### src/rtl/fetch_pkg.sv
// Shared definitions for the fetch PC unit: next-PC select codes, FSM states and the
// sequential PC increment.
package fetch_pkg;

    localparam logic [1:0] PCSEL_SEQ = 2'b10;
    localparam logic [1:0] PCSEL_BR  = 2'b01;
    localparam logic [1:0] PCSEL_JAL = 2'b11;
    localparam logic [1:0] PCSEL_JR  = 2'b00;

    localparam int unsigned PC_INC = 4;

    typedef enum logic {
        StRun   = 1'b0,
        StFlush = 1'b1
    } fetch_state_e;

    // Counter width able to hold 0..cycles.
    function automatic int unsigned flush_cnt_w(input int unsigned cycles);
        return $clog2(cycles + 1);
    endfunction

endpackage

### src/rtl/fetch_flush_ctr.sv
// Flush hold counter: loads FLUSH_CYCLES-1, decrements towards zero and flags zero.
module fetch_flush_ctr
    import fetch_pkg::*;
#(
    parameter int unsigned FLUSH_CYCLES = 3
) (
    input  logic clk,
    input  logic rst_n,
    input  logic load_i,
    input  logic dec_i,
    output logic zero_o
);

    localparam int unsigned CNT_W = flush_cnt_w(FLUSH_CYCLES);
    localparam logic [CNT_W-1:0] LOAD_VAL = CNT_W'(FLUSH_CYCLES - 1);

    logic [CNT_W-1:0] cnt_q, cnt_d;

    // Load wins over decrement; the counter saturates at zero.
    always_comb begin
        cnt_d = cnt_q;
        if (load_i) begin
            cnt_d = LOAD_VAL;
        end else if (dec_i && (cnt_q != '0)) begin
            cnt_d = cnt_q - CNT_W'(1);
        end
    end

    always_ff @(posedge clk or negedge rst_n) begin
        if (!rst_n) begin
            cnt_q <= '0;
        end else begin
            cnt_q <= cnt_d;
        end
    end

    assign zero_o = (cnt_q == '0);

endmodule

### src/rtl/fetch_pc_unit.sv
// Fetch program counter: next-PC mux, PC register and RUN/FLUSH hold FSM.
// Define FETCH_PC_TRAP_EN to add the trap port and the TRAP_VEC redirect.
module fetch_pc_unit
    import fetch_pkg::*;
#(
    parameter int unsigned       ADDR_W       = 32,
    parameter logic [ADDR_W-1:0] RESET_VEC    = ADDR_W'(32'h0000_0004),
    parameter int unsigned       FLUSH_CYCLES = 3,
    parameter logic [ADDR_W-1:0] TRAP_VEC     = ADDR_W'(32'h0000_0180)
) (
    input  logic              clk,
    input  logic              rst_n,
    input  logic              en,
`ifdef FETCH_PC_TRAP_EN
    input  logic              trap,
`endif
    input  logic [1:0]        pc_sel,
    input  logic [ADDR_W-1:0] pc_branch,
    input  logic [ADDR_W-1:0] pc_jal,
    input  logic [ADDR_W-1:0] pc_jr,
    input  logic              flush,
    output logic [ADDR_W-1:0] pc_if,
    output logic              pc_valid,
    output logic              flushing
);

    if (ADDR_W < 16 || ADDR_W > 64) begin : g_bad_addr_w
        $error("fetch_pc_unit: ADDR_W must be within 16..64");
    end
    if (FLUSH_CYCLES < 1 || FLUSH_CYCLES > 15) begin : g_bad_flush_cycles
        $error("fetch_pc_unit: FLUSH_CYCLES must be within 1..15");
    end

    fetch_state_e      state_q, state_d;
    logic [ADDR_W-1:0] pc_q, pc_d;
    logic [ADDR_W-1:0] sel_pc;
    logic              pc_valid_q, flushing_q;
    logic              ctr_load, ctr_dec, ctr_zero;

    always_comb begin
        sel_pc = pc_q;
        unique case (pc_sel)
            PCSEL_SEQ: sel_pc = pc_q + ADDR_W'(PC_INC);
            PCSEL_BR:  sel_pc = pc_branch;
            PCSEL_JAL: sel_pc = pc_jal;
            PCSEL_JR:  sel_pc = pc_jr;
            default:   sel_pc = pc_q;
        endcase
    end

    always_comb begin
        state_d  = state_q;
        pc_d     = pc_q;
        ctr_load = 1'b0;
        ctr_dec  = 1'b0;
        unique case (state_q)
            StRun: begin
                if (en) begin
                    pc_d = sel_pc;
                end
                if (flush) begin
                    state_d  = StFlush;
                    ctr_load = 1'b1;
                end
            end
            StFlush: begin
                // A fresh flush restarts the hold and lets the newest redirect through.
                if (flush) begin
                    ctr_load = 1'b1;
                    if (en) begin
                        pc_d = sel_pc;
                    end
                end else if (ctr_zero) begin
                    state_d = StRun;
                end else begin
                    ctr_dec = 1'b1;
                end
            end
            default: state_d = StRun;
        endcase
`ifdef FETCH_PC_TRAP_EN
        if (trap) begin
            pc_d     = TRAP_VEC;
            state_d  = StFlush;
            ctr_load = 1'b1;
            ctr_dec  = 1'b0;
        end
`endif
    end

    always_ff @(posedge clk or negedge rst_n) begin
        if (!rst_n) begin
            state_q    <= StRun;
            pc_q       <= RESET_VEC;
            pc_valid_q <= 1'b1;
            flushing_q <= 1'b0;
        end else begin
            state_q    <= state_d;
            pc_q       <= pc_d;
            pc_valid_q <= (state_d == StRun);
            flushing_q <= (state_d == StFlush);
        end
    end

    fetch_flush_ctr #(
        .FLUSH_CYCLES(FLUSH_CYCLES)
    ) u_flush_ctr (
        .clk   (clk),
        .rst_n (rst_n),
        .load_i(ctr_load),
        .dec_i (ctr_dec),
        .zero_o(ctr_zero)
    );

    assign pc_if    = pc_q;
    assign pc_valid = pc_valid_q;
    assign flushing = flushing_q;

endmodule

### config.mk
export PLATFORM = ihp-sg13g2
export DESIGN_NAME = fetch_pc_unit
export DESIGN_NICKNAME = d
export VERILOG_FILES = /design/src/rtl/fetch_pkg.sv /design/src/rtl/fetch_flush_ctr.sv /design/src/rtl/fetch_pc_unit.sv
export SDC_FILE = /design/constraint.sdc
export NUM_CORES = 1
export LEC_CHECK = 0
export ABC_CLOCK_PERIOD_IN_PS = 4700
export BUFFER_PORTS_ARGS = -buffer_cell sg13g2_buf_2
export CORE_AREA = 18 18 130 122
export DETAILED_ROUTE_END_ITERATION = 10
export DIE_AREA = 0 0 148 140
export HOLD_SLACK_MARGIN = 0.02
export PLACE_DENSITY = 0.7
export SLEW_MARGIN = 20
export SYNTH_ARGS = -nofsm -noshare
export SYNTH_HDL_FRONTEND = slang
export SYNTH_SLANG_ARGS = --single-unit
### constraint.sdc
create_clock -name clk -period 4.7 [get_ports clk]
set_clock_uncertainty 0.2 [all_clocks]
set_input_delay 0.235 -clock clk [delete_from_list [all_inputs] [get_ports clk]]
set_output_delay 0.235 -clock clk [all_outputs]
set_load 0.01 [all_outputs]
* After elaboration in Yosys (flattened, before gate mapping) *
Index checks and enable logic that the tools add are counted.

operators by class
  add/sub/neg operators = 2
  equality and inequality tests = 4
  muxes and demuxes = 12
  bitwise logic cells = 2
  reduce and logical (&&, ||, !) cells = 5

operators with widths
  kind                                                 number
  one-hot mux 32 bit (4 select lines)                  1
  two-way mux 32 bit                                   2
  one-hot mux 32 bit (2 select lines)                  1
  adder 32 x 3 -> 32 bit, second input constant        1
  two-way mux 1 bit                                    5
  equality test 2 bit, second input constant           2
  logical NOT 2 bit                                    2
  two-way mux 2 bit                                    2
  nonzero test 2 bit                                   2
  equality test 2 x 1 -> 1 bit, second input constant  1
  inequality test 2 bit, second input constant         1
  NOT 1 bit                                            2
  one-hot mux 1 bit (2 select lines)                   1
  subtractor 2 x 1 -> 2 bit, second input constant     1
  logical AND 1 bit                                    1

storage, ports and cells
  register bits after elaboration = 36
  input bits = 102
  logic and storage cells = 29

* Longest topological paths before layout *
Gate-level depths: netlist (run 1).

  word-level depth = 7
  gate-level depth with buffers = 8
  mapped depth without buffers = 5

* Hierarchy *
From an unflattened synthesis (run 1), not the netlist that was laid out.

unflattened totals
  cells, all modules = 342
  area total of the unflattened synthesis = 5092.0 µm²

by module, submodules not included
  module           times used  cells an instance  area each (µm²)
  fetch_pc_unit    1           334                4934.2
  fetch_flush_ctr  1           8                  157.9

* Worst setup path after synthesis (run 1) *
OpenSTA, ideal clock, no wires.

  path type = reg2reg
  start point = reg pc_q[11], in the netlist pc_if[11]
  end point = reg pc_q[22], in the netlist pc_if[22]
  arrival time = 1192 ps
  setup slack = 3190 ps
  stages on the path, launching flop included = 7
  buffers on the path = 1
  path through = dfrbpq_1 nand4_1 nor4_2 buf_2 nand4_1 a21oi_1 a21o_1

on the way
  word-level cells in the longest chain between the ends = 5

ends and longest elaborated chain
  element                                RTL line                                  RTL
  from (decl)                            fetch_pc_unit.sv:35                       logic [ADDR_W-1:0] pc_q, pc_d;
  from (signal assigned)                 fetch_pc_unit.sv:99                       pc_q <= pc_d;
  adder 32 x 3 -> 32 bit *               fetch_pc_unit.sv:43                       PCSEL_SEQ: sel_pc = pc_q + ADDR_W'(PC_INC);
  one-hot mux 32 bit (4 select lines) *  fetch_pc_unit.sv:42                       unique case (pc_sel)
  two-way mux 32 bit *                   fetch_pc_unit.sv:58, fetch_pc_unit.sv:70
  two-way mux 32 bit                     fetch_pc_unit.sv:68                       if (flush) begin
  one-hot mux 32 bit (2 select lines) *  fetch_pc_unit.sv:56                       unique case (state_q)

Every way passes the cells marked *; elsewhere a longest branch is shown, timed or not. The select of a mux whose other input is x is not followed.
A chain may end at the register's enable or synchronous reset.

* Worst setup path after layout (run 1) *
  start point = reg pc_q[7], in the netlist pc_if[7]
  end point = reg pc_q[23], in the netlist pc_if[23]

Same word-level chain as after synthesis.

==> metrics.cfg, run 1 <==
[cts]
cts_root_buf=buf_4
cts_buffers=9
worstSkewPairLatency_ns=0.23
clk_path_buf_depth=2
cts.htree.levels=3
cts_tree=done
clkTransAtPathRegs_ns=0.04
cts.sinks=36
ctsResizeCount=0

[global_routing]
grt_usage=0.08883
first_global_vias=3052
grt_overflow=0
grt_max_degree=9
grt_pass1_wl_um=20660
antenna_found_initial=0

[pwr]
p_sw_w=0.0002292
peakVddDrop_mv=3.069
p_leak_nw=343.1
powerDensity_nw_per_um2=140.5
seq_power_share=0.596
p_comb_frac=0.242
p_int_w=0.0006734
pwr-share-clk=0.162
swShare=0.2538

[synth]
synth.distinct_cells=25
ys_warn_count=1
synthesis.nets=423
syn_area_sq_um=4951
synth_area_leaders=dfrbpq_1 36%, mux2_1 9.5%, o21ai_1 6.4%, mux4_1 5.4%, a22oi_1 5.3%
yosysSeqAreaShare=0.3562
yosysTopAreaCell=dfrbpq_1
synth_top_area_share=0.3562
postSynthCellCount=321
syn_area_per_cell_sq_um=15.43
ys_seq_elements=36

[timing]
maxSlewViolCount=0
hold_viol=0
rsz0062_at_grt=false
min_period_ns=2.010
period_share=0.4278
fanout_violations=0
max_freq_mhz=497.4
setup_violations=0
slew_headroom=0.8176
setup_tns_ns=0
worst_slack_ns=2.690
worstMarginPinSlew_ns=0.4574

[setup_path]
crit_type=reg -> reg
cp-start-kind=register
cp_num_buf_inv=1
reg2reg_from=pc_if[7]$_DFFE_PN0P_
cp_slowest_cell=nand4_1
end_kind=register
path_delay_family=simple AND/OR/NAND/NOR gates
cpPeakStageDelay_ns=0.42
worstPathMaxFanout=8
critPathLaunch=pc_if[7]$_DFFE_PN0P_
crit_required_ns=4.61
critPathMostFrequentCell=nand4_1
critPathArrivalTime_ns=1.92
crit_chain=nand4_1 > nor3_1 > buf_1 > nand4_1 > or4_1 > nand3_1

[floorplan]
initial_core_util=0.4357
rows=27
chipHeight_um=140
tap_cells=0
die_w_um=148
die_area_sq_um=20720
core_sq_um=11370
io-pin-count=136

[place]
port_buffers=135
dpl.hpwl_um=11340
place_ws_ns=2.788
gp_congestion=0.5035
placed_cell_area_sq_um=6256

[hold_path]
hp-class=in -> async

[detailed_routing]
wirelength_um=13820
initialDrtViolationCount=200
drc=0
viasPerCell=6.305
ant_nets=0
via_count=3039
wl_per_cell_um=28.68
first_pass_iters=4

[run_status]
status=completed

[layout]
fin_area_sq_um=6425
finalNetCount=582
antenna_cells=0
drive_above_1_share=0.3050
synthToLayoutAreaGrowth_pct=29.75
final_util=0.5653

[flow_run]
cap_violations=0

stage by stage:
stage / total power (W) / instances / hold WS [ns]
finish: 0.0009029 / 482 / 0.05006
global route: 0.0009495 / 482 / 0.03515
CTS: 0.0009068 / 482 / 0.04430
detailed placement: 0.0007609 / 468 / 0.1175
global placement: 0.0007541 / 468 / 0.1003
floorplan: 0.0006432 / 321 / 0.08772
synth_stat cells (all sizes together):
library cell,number
a21o,16
a21oi,26
a221oi,7
a22oi,24
and2,2
and3,14
and4,2
buf,26
dfrbpq,36
inv,13
mux2,26
mux4,7
nand2,7
nand2b,5
nand3,15
nand3b,3
nand4,14
nor2,21
nor2b,9
nor3,4
nor4,5
o21ai,35
or4,4
sequential cells by signal, summed over array words and instances, names as in the netlist:
register,cells
pc_valid,1
flushing,1
pc_if,32
u_flush_ctr.cnt_q,2
cells by family after synthesis:
kind of cell	share of synthesized area
mux	0.1492
buf+inv	0.05388
flops	0.3562
simple gates	0.2148
compound gates	0.2259
path summary, 6_finish.rpt:
| path | end | slack [ns] | cells past startpoint |
|---|---|---|---|
| max | pc_if[23]$_DFFE_PN0P_ | 2.69 | 6 |
| min | pc_if[30]$_DFFE_PN0P_ | 0.05 | 1 |
| max reg2reg | pc_if[23]$_DFFE_PN0P_ | 2.69 | 6 |
| min reg2reg | pc_if[31]$_DFFE_PN0P_ | 0.13 | 1 |
| max in group asynchronous | pc_if[9]$_DFFE_PN0P_ | 3.73 | 3 |
| min in group clk | pc_if[19]$_DFFE_PN0P_ | 0.05 | 3 |
layer usage:
layer | GRT usage | wire [um] | vias to the layer above
Metal5 | 0 | 12 | -
Metal4 | 0 | 461 | 6
Metal3 | 0.1344 | 5742 | 88
Metal2 | 0.2325 | 7607 | 1373
Metal1 | - | - | 1572
area by class of cell:
class,instances,area (sq um)
repair buffers,174,1517
fillers,649,4941
inverters,13,70.76
flip-flops and latches,36,1764
multi-input cells,246,2921
clock buffers,9,130.6
clock inverters,4,21.77
cells in the final DEF, fill, tap and decap left out:
master,netlist,final
nand3b_1,3,3
nand2_1,7,7
nand4_1,14,14
a22oi_1,24,24
dfrbpq_1,36,36
mux2_1,26,26
a221oi_1,7,7
nor2_1,21,21
a21o_1,16,16
nand2b_1,5,5
nor4_1,2,2
o21ai_1,35,35
nor3_1,4,4
buf_4,0,9
a21oi_1,26,26
mux4_1,7,7
or4_1,4,4
nor4_2,3,3
buf_1,22,38
nand3_1,15,15
inv_1,13,17
and4_1,2,2
dlygate4sd3_1,0,1
buf_2,4,135
nor2b_1,9,9
and3_1,14,14
and2_1,2,2
repair_timing:
action / CTS / global route
endpoints found under the hold margin: 4 / 0
hold buffers: 1 / 0
setup buffers: 0 / 0
power groups by stage:
stage / logic (W) / registers, W / clock network (W)
global placement: 0.000215 / 0.000539 / 0
finish: 0.000218 / 0.000538 / 0.000146
CTS: 0.000221 / 0.000537 / 0.000149
floorplan: 0.000101 / 0.000542 / 0
detailed placement: 0.000219 / 0.000542 / 0
global route: 0.000242 / 0.000545 / 0.000163
Note: power is estimated with default switching activity, not from simulation.
==> run 2: changes to the inputs <==
--- a/config.mk
+++ b/config.mk
@@ -5,13 +5,14 @@
 export SDC_FILE = /design/constraint.sdc
 export NUM_CORES = 1
 export LEC_CHECK = 0
-export ABC_CLOCK_PERIOD_IN_PS = 4700
+export ABC_AREA = 1
+export ABC_CLOCK_PERIOD_IN_PS = 2000
 export BUFFER_PORTS_ARGS = -buffer_cell sg13g2_buf_2
-export CORE_AREA = 18 18 130 122
+export CORE_AREA = 18 18 122 115
 export DETAILED_ROUTE_END_ITERATION = 10
-export DIE_AREA = 0 0 148 140
+export DIE_AREA = 0 0 140 133
 export HOLD_SLACK_MARGIN = 0.02
-export PLACE_DENSITY = 0.7
+export PLACE_DENSITY = 0.73
 export SLEW_MARGIN = 20
 export SYNTH_ARGS = -nofsm -noshare
 export SYNTH_HDL_FRONTEND = slang
==> constraint.sdc (replaced) <==
create_clock -name clk -period 2 [get_ports clk]
set_clock_uncertainty 0.2 [all_clocks]
set_input_delay 0.1 -clock clk [delete_from_list [all_inputs] [get_ports clk]]
set_output_delay 0.1 -clock clk [all_outputs]
set_load 0.01 [all_outputs]
==> metrics.cfg, run 2 <==
[layout]
drive_above_1_share=0.3041  ; was 0.3050
mostFrequentLayoutCells=143 x buf_2, 75 x dlygate4sd3_1, 68 x buf_1  ; was 135 x buf_2, 38 x buf_1, 36 x dfrbpq_1
fin_cells=592  ; was 482
fin_area_sq_um=7394  ; was 6425 sq um
finalNetCount=689  ; was 582
largest_register_ffs=32  ; unchanged
antenna_cells=0  ; unchanged
synthToLayoutAreaGrowth_pct=72.45  ; was 29.75%
final_common_cell=buf_2  ; unchanged
final_util=0.7546  ; was 0.5653

[synth]
yosysTopAreaCell=dfrbpq_1  ; unchanged
synth_area_leaders=dfrbpq_1 41%, a221oi_1 9.8%, a22oi_1 7.6%, inv_1 6.6%, a21o_1 6.5%  ; was dfrbpq_1 36%, mux2_1 9.5%, o21ai_1 6.4%, mux4_1 5.4%, a22oi_1 5.3%
syn_area_per_cell_sq_um=13.88  ; was 15.43 sq um
synthesis.nets=411  ; was 423
ys_seq_elements=36  ; unchanged
synth_top_area_share=0.4115  ; was 0.3562
synth-main-ff-cell=dfrbpq_1  ; unchanged
synth_common_cells=52 x inv_1, 36 x dfrbpq_1, 35 x nand2_1, 30 x a22oi_1, 30 x nand3_1  ; was 36 x dfrbpq_1, 35 x o21ai_1, 26 x a21oi_1, 26 x mux2_1, 24 x a22oi_1
ys_warn_count=1  ; unchanged
synth.most_common_cell=inv_1  ; was dfrbpq_1
yosysSeqAreaShare=0.4115  ; was 0.3562
syn_area_sq_um=4287  ; was 4951 sq um
postSynthCellCount=309  ; was 321
synth.distinct_cells=22  ; was 25

[cts]
clk_path_buf_depth=2  ; unchanged
cts.sinks=36  ; unchanged
worstSkewPairLatency_ns=0.23  ; about the same
cts_root_buf=buf_4  ; unchanged
cts.htree.levels=3  ; unchanged
cts_tree=done  ; unchanged
cts_buffers=9  ; unchanged
clkTransAtPathRegs_ns=0.04  ; about the same

[pwr]
seq_power_share=0.509  ; was 0.596
p_leak_nw=211.3  ; was 343.1 nW
pwr-share-clk=0.133  ; was 0.162
p_comb_frac=0.358  ; was 0.242
swShare=0.2801  ; was 0.2538
p_sw_w=0.0007675  ; was 0.0002292 W
peakVddDrop_mv=4.327  ; was 3.069 mV
powerDensity_nw_per_um2=370.6  ; was 140.5 nW/um^2
p_int_w=0.001972  ; was 0.0006734 W

[timing]
maxSlewViolCount=0  ; unchanged
max_freq_mhz=409.5  ; was 497.4 MHz
slew_headroom=0.8641  ; was 0.8176
worst_slack_ns=-0.4423  ; was 2.690 ns
setup_violations=11  ; was 0
rsz0062_at_grt=true  ; was false
fanout_violations=0  ; unchanged
setup_tns_ns=-2.920  ; was 0 ns
min_period_ns=2.442  ; was 2.010 ns
worstMarginPinSlew_ns=0.3406  ; was 0.4574 ns
period_share=1.221  ; was 0.4278
hold_viol=0  ; unchanged

[hold_path]
hp-class=in -> reg  ; was in -> async

[detailed_routing]
wl_metal3_um=6315  ; was 5742 um
wirelength_um=15130  ; was 13820 um
wl_per_cell_um=25.56  ; was 28.68 um
viasPerCell=5.654  ; was 6.305
initialDrtViolationCount=231  ; was 200
ant_nets=0  ; unchanged
first_pass_iters=4  ; unchanged
wl_metal2_um=7785  ; was 7607 um
via_count=3347  ; was 3039
dr_wl_metal4_um=986  ; was 461 um
drc=0  ; unchanged

[flow_run]
cap_violations=0  ; unchanged

[floorplan]
tap_cells=0  ; unchanged
die_w_um=140  ; was 148 um
initial_core_util=0.4376  ; was 0.4357
io-pin-count=136  ; unchanged
die_area_sq_um=18620  ; was 20720 sq um
rows=25  ; was 27
core_sq_um=9798  ; was 11370 sq um
chipHeight_um=133  ; was 140 um

[run_status]
status=finished with violations  ; was completed
violations=setup timing

[setup_path]
crit_required_ns=1.89  ; was 4.61 ns
critPathArrivalTime_ns=2.33  ; was 1.92 ns
cp-start-kind=register  ; unchanged
end_kind=register  ; unchanged
crit_type=reg -> reg  ; unchanged
worstPathMaxFanout=3  ; was 8

[place]
gp_congestion=0.5986  ; was 0.5035
port_buffers=135  ; unchanged
dp_cells=488  ; was 468
placed_cell_area_sq_um=5841  ; was 6256 sq um
dpl.hpwl_um=10570  ; was 11340 um

[global_routing]
grt_max_degree=9  ; unchanged
grt_pass1_wl_um=23000  ; was 20660 um
first_global_vias=3371  ; was 3052
grt_overflow=0  ; unchanged
grt_usage=0.1111  ; was 0.08883
antenna_found_initial=0  ; unchanged

## run 2: cell count changes in the layout (fill, tap and decap cells not counted), moves of 11 or more
cell and delta:
buf_1 +30, a21oi_1 -16, nand2_1 +20, mux2_1 -25, dlygate4sd3_1 +74, o21ai_1 -29, nand4_1 -11, nand3_1 +15
inv_1 +35, and3_1 -14, a221oi_1 +22
## run 2: final cells by class
class	count	area [sq um]
sequential	36	1769
timing repair buffer	283	2994
clock inverter	4	21.77
clock buffer	12	152.4
fill	463	2404
multi-input combinational	203	2148
inverter	54	308.4
## run 2: worst max-delay path, cell delays in order, from the launching register on
cell	delay, ns
dfrbpq_2	0.20
inv_4	0.03
nand3_1	0.13
nor3_2	0.14
nand4_1	0.11
buf_2	0.12
nor3_2	0.08
nand4_1	0.16
nor3_2	0.11
nand4_1	0.16
nor3_2	0.12
nand3_1	0.14
nor3_2	0.11
nand3_1	0.13
buf_2	0.12
buf_1	0.07
nand2_1	0.04
nand3_1	0.07
a22oi_1	0.09
## run 2: cell families (layout without fill, tap and decap cells)
family                 Yosys count  in the layout  share of synthesized area
flip-flops                      36             36                     0.4115
buffers and inverters           70            353                    0.09778
AO/OA/AOI/OAI                   97             97                     0.2732
AND/OR/NAND/NOR                104            104                     0.2100
XOR/XNOR                         1              1                   0.003386
multiplexers                     1              1                   0.004233
## run 2: routing by layer
metal,global-route usage,vias up,share of wire
Metal2,0.2933,1506,0.51
Metal3,0.1602,146,0.42
Metal4,0.008843,2,0.065
Metal1,-,1693,-
Metal5,0,-,0.0030
## run 2: what timing repair did
| item | 4_1_cts | 5_1_grt |
|---|---|---|
| resized for setup | 9 | 11 |
| endpoints found under the setup margin | 8 | 17 |
| setup buffers | 43 | 10 |
| pin swaps | 4 | 9 |
| hold buffers | 75 | 0 |
| endpoints found under the hold margin | 40 | 0 |
## run 2: power groups by stage
stage          combinational [W]  sequential, W  clock, W
5_1_grt                  0.00107        0.00141  0.000410
3_5_place_dp            0.000816        0.00140         0
6_report                0.000981        0.00140  0.000363
2_1_floorplan           0.000365        0.00143         0
3_3_place_gp            0.000796        0.00139         0
4_1_cts                 0.000950        0.00139  0.000374
## run 2: per-stage QoR
stage | setup WS (ns) | hold WS (ns) | power [W]
floorplan | -0.5017 | -0.002992 | 0.001797
global placement | -0.3190 | 0.07592 | 0.002190
detailed placement | -0.4591 | 0.07935 | 0.002214
CTS | -0.3848 | 0.03517 | 0.002715
global route | -0.6822 | 0.08453 | 0.002896
finish | -0.4423 | 0.05865 | 0.002740
## run 2: path summary, 6_finish.rpt
kind                                           start                               end  slack [ns]  depth (start not counted)
worst max-delay path            pc_if[2]$_DFFE_PN1P_             pc_if[28]$_DFFE_PN0P_       -0.44                         18
worst min-delay path                       pc_sel[0]             pc_if[13]$_DFFE_PN0P_        0.06                          6
worst max register to register  pc_if[2]$_DFFE_PN1P_             pc_if[28]$_DFFE_PN0P_       -0.44                         18
worst min register to register    flushing$_DFF_PN0_  u_flush_ctr.cnt_q[1]$_DFFE_PN0P_        0.09                          1
max in group asynchronous                      rst_n              pc_if[5]$_DFFE_PN0P_        0.87                          4
min in group asynchronous                      rst_n                flushing$_DFF_PN0_        0.25                          2
==> run 3: changes to the inputs <==
--- a/config.mk
+++ b/config.mk
@@ -11,7 +11,7 @@
 export CORE_AREA = 18 18 122 115
 export DETAILED_ROUTE_END_ITERATION = 10
 export DIE_AREA = 0 0 140 133
-export HOLD_SLACK_MARGIN = 0.02
+export HOLD_SLACK_MARGIN = 0.08
 export PLACE_DENSITY = 0.73
 export SLEW_MARGIN = 20
 export SYNTH_ARGS = -nofsm -noshare
==> metrics.cfg, run 3 (synthesized netlist as in run 2, its figures left out) <==
[timing]
min_period_ns=2.709  ; was 2.442 ns
worstMarginPinSlew_ns=0.3351  ; was 0.3406 ns
setup_violations=13  ; was 11
maxSlewViolCount=0  ; unchanged
period_share=1.355  ; was 1.221
fanout_violations=0  ; unchanged
rsz0062_at_grt=true  ; unchanged
hold_viol=0  ; unchanged
slew_headroom=0.8664  ; was 0.8641
worst_slack_ns=-0.7090  ; was -0.4423 ns
max_freq_mhz=369.1  ; was 409.5 MHz

[detailed_routing]
first_pass_iters=4  ; unchanged
via_count=3495  ; was 3347
wl_per_cell_um=25.62  ; was 25.56 um
initialDrtViolationCount=307  ; was 231
ant_nets=0  ; unchanged
wirelength_um=15860  ; was 15130 um
dr_wl_metal4_um=856  ; was 986 um
viasPerCell=5.646  ; was 5.654
drc=0  ; unchanged
wl_metal3_um=6508  ; was 6315 um
wl_metal2_um=8491  ; was 7785 um

[cts]
cts_buffers=9  ; unchanged
cts.htree.levels=3  ; unchanged
cts.sinks=36  ; unchanged
worstSkewPairLatency_ns=0.23  ; about the same
clkTransAtPathRegs_ns=0.05  ; was 0.04 ns
cts_root_buf=buf_4  ; unchanged
cts_tree=done  ; unchanged
clk_path_buf_depth=2  ; unchanged

[setup_path]
worstPathMaxFanout=2  ; was 3
cp_slowest_cell=dfrbpq_2  ; unchanged
crit_required_ns=1.90  ; was 1.89 ns
crit_type=reg -> reg  ; unchanged
r2r_end=pc_if[6]$_DFFE_PN0P_  ; was pc_if[28]$_DFFE_PN0P_
critPathArrivalTime_ns=2.61  ; was 2.33 ns
reg2reg_slack_ns=-0.71  ; was -0.44 ns
reg2reg_depth=32  ; was 18
end_kind=register  ; unchanged
reg2reg_from=pc_if[2]$_DFFE_PN1P_  ; unchanged
cpPeakStageDelay_ns=0.20  ; about the same
critPathMostFrequentCell=buf_1  ; was nor3_2
cp-start-kind=register  ; unchanged

[layout]
mostFrequentLayoutCells=144 x buf_2, 91 x buf_1, 78 x dlygate4sd3_1  ; was 143 x buf_2, 75 x dlygate4sd3_1, 68 x buf_1
antenna_cells=0  ; unchanged
synthToLayoutAreaGrowth_pct=77.82  ; was 72.45%
final_common_cell=buf_2  ; unchanged
drive_above_1_share=0.2956  ; was 0.3041
finalNetCount=716  ; was 689
largest_register_ffs=32  ; unchanged
fin_cells=619  ; was 592
fin_area_sq_um=7624  ; was 7394 sq um
fillers=443  ; was 463

[floorplan]
tap_cells=0  ; unchanged
io-pin-count=136  ; unchanged
initial_core_util=0.4376  ; unchanged
core_sq_um=9798  ; unchanged
die_area_sq_um=18620  ; unchanged
chipHeight_um=133  ; unchanged
die_w_um=140  ; unchanged
rows=25  ; unchanged

[global_routing]
grt_pass1_wl_um=23130  ; was 23000 um
grt_usage=0.1115  ; was 0.1111
grt_max_degree=9  ; unchanged
grt_overflow=0  ; unchanged
antenna_found_initial=0  ; unchanged
first_global_vias=3389  ; was 3371

[hold_path]
hold_start=flushing$_DFF_PN0_  ; was pc_sel[0]
whs_path_depth=1  ; was 6
hp-class=reg -> reg  ; was in -> reg
whs_endpoint=u_flush_ctr.cnt_q[1]$_DFFE_PN0P_  ; was pc_if[13]$_DFFE_PN0P_

[place]
port_buffers=135  ; unchanged
place_ws_ns=-0.4591  ; unchanged
dp_cells=488  ; unchanged
gp_congestion=0.5986  ; unchanged
dpl.hpwl_um=10570  ; unchanged
placed_cell_area_sq_um=5841  ; unchanged

[pwr]
peakVddDrop_mv=4.461  ; was 4.327 mV
p_leak_nw=201.3  ; was 211.3 nW
powerDensity_nw_per_um2=373.5  ; was 370.6 nW/um^2

[run_status]
status=finished with violations  ; unchanged
violations=setup timing  ; unchanged

[flow_run]
cap_violations=0  ; unchanged

run 3: cell count changes in the layout (fill, tap and decap cells not counted):
cell and change:
buf_1 +23, dlygate4sd3_1 +3, inv_1 -2, inv_2 +2, a21oi_1 -1, a21oi_2 +1, buf_2 +1, nand2_1 +1
nand2_2 -1
run 3: final cells by class:
type	instances	area, sq um	share of cell area
clock inverters	4	21.77	0.002856
clock buffers	12	152.4	0.01999
multi-input cells	203	2150	0.2820
flip-flops and latches	36	1769	0.2320
inverters	54	312.1	0.04093
repair buffers	310	3219	0.4222
run 3: stage by stage:
stage / util / power (W) / TNS [ns] / hold WS (ns)
after global placement: 0.5961 / 0.002190 / -1.540 / 0.07592
after floorplan: - / 0.001797 / -2.500 / -0.002992
final: 0.7781 / 0.002848 / -4.823 / 0.1030
after CTS: 0.7606 / 0.002722 / -3.197 / 0.09867
after detailed placement: 0.5961 / 0.002214 / -2.466 / 0.07935
after global routing: 0.7781 / 0.003005 / -7.664 / 0.1151
run 3: repair_timing:
item	CTS	global route
setup buffers	43	36
gates resized for setup	9	14
cloned	0	0
endpoints found under the setup margin	8	17
endpoints found under the hold margin	45	0
hold buffers	78	0
pin swaps	4	14
run 3: report_power, final:
group,switching (W),internal [W],total (W)
Clock,0.000180,0.000188,0.000368
Combinational,0.000528,0.000558,0.00109
Sequential,0.000105,0.00129,0.00139
run 3: how the worst max path moves through the flow:
stage                                    start                    end  slack, ns
after floorplan           pc_if[2]$_DFFE_PN1P_  pc_if[30]$_DFFE_PN0P_      -0.50
after global placement    pc_if[2]$_DFFE_PN1P_  pc_if[29]$_DFFE_PN0P_      -0.32
after detailed placement  pc_if[2]$_DFFE_PN1P_  pc_if[29]$_DFFE_PN0P_      -0.46
after CTS                 pc_if[2]$_DFFE_PN1P_  pc_if[30]$_DFFE_PN0P_      -0.38
after global routing      pc_if[2]$_DFFE_PN1P_   pc_if[5]$_DFFE_PN0P_      -0.92
final                     pc_if[2]$_DFFE_PN1P_   pc_if[6]$_DFFE_PN0P_      -0.71
run 3: metal layers:
layer,share of wire,vias up,global-route usage
Metal1,-,1747,-
Metal2,0.54,1602,0.2931
Metal3,0.41,144,0.1621
Metal4,0.054,2,0.008843
Metal5,0.00025,-,0
run 3: critical path: cells and delay by family (launching register included):
kind,cells,cell delay (ns)
buffers and inverters,27,1.82
DFF,1,0.20
AOI/OAI and AO/OA,3,0.20
and+or+nand+nor,2,0.18
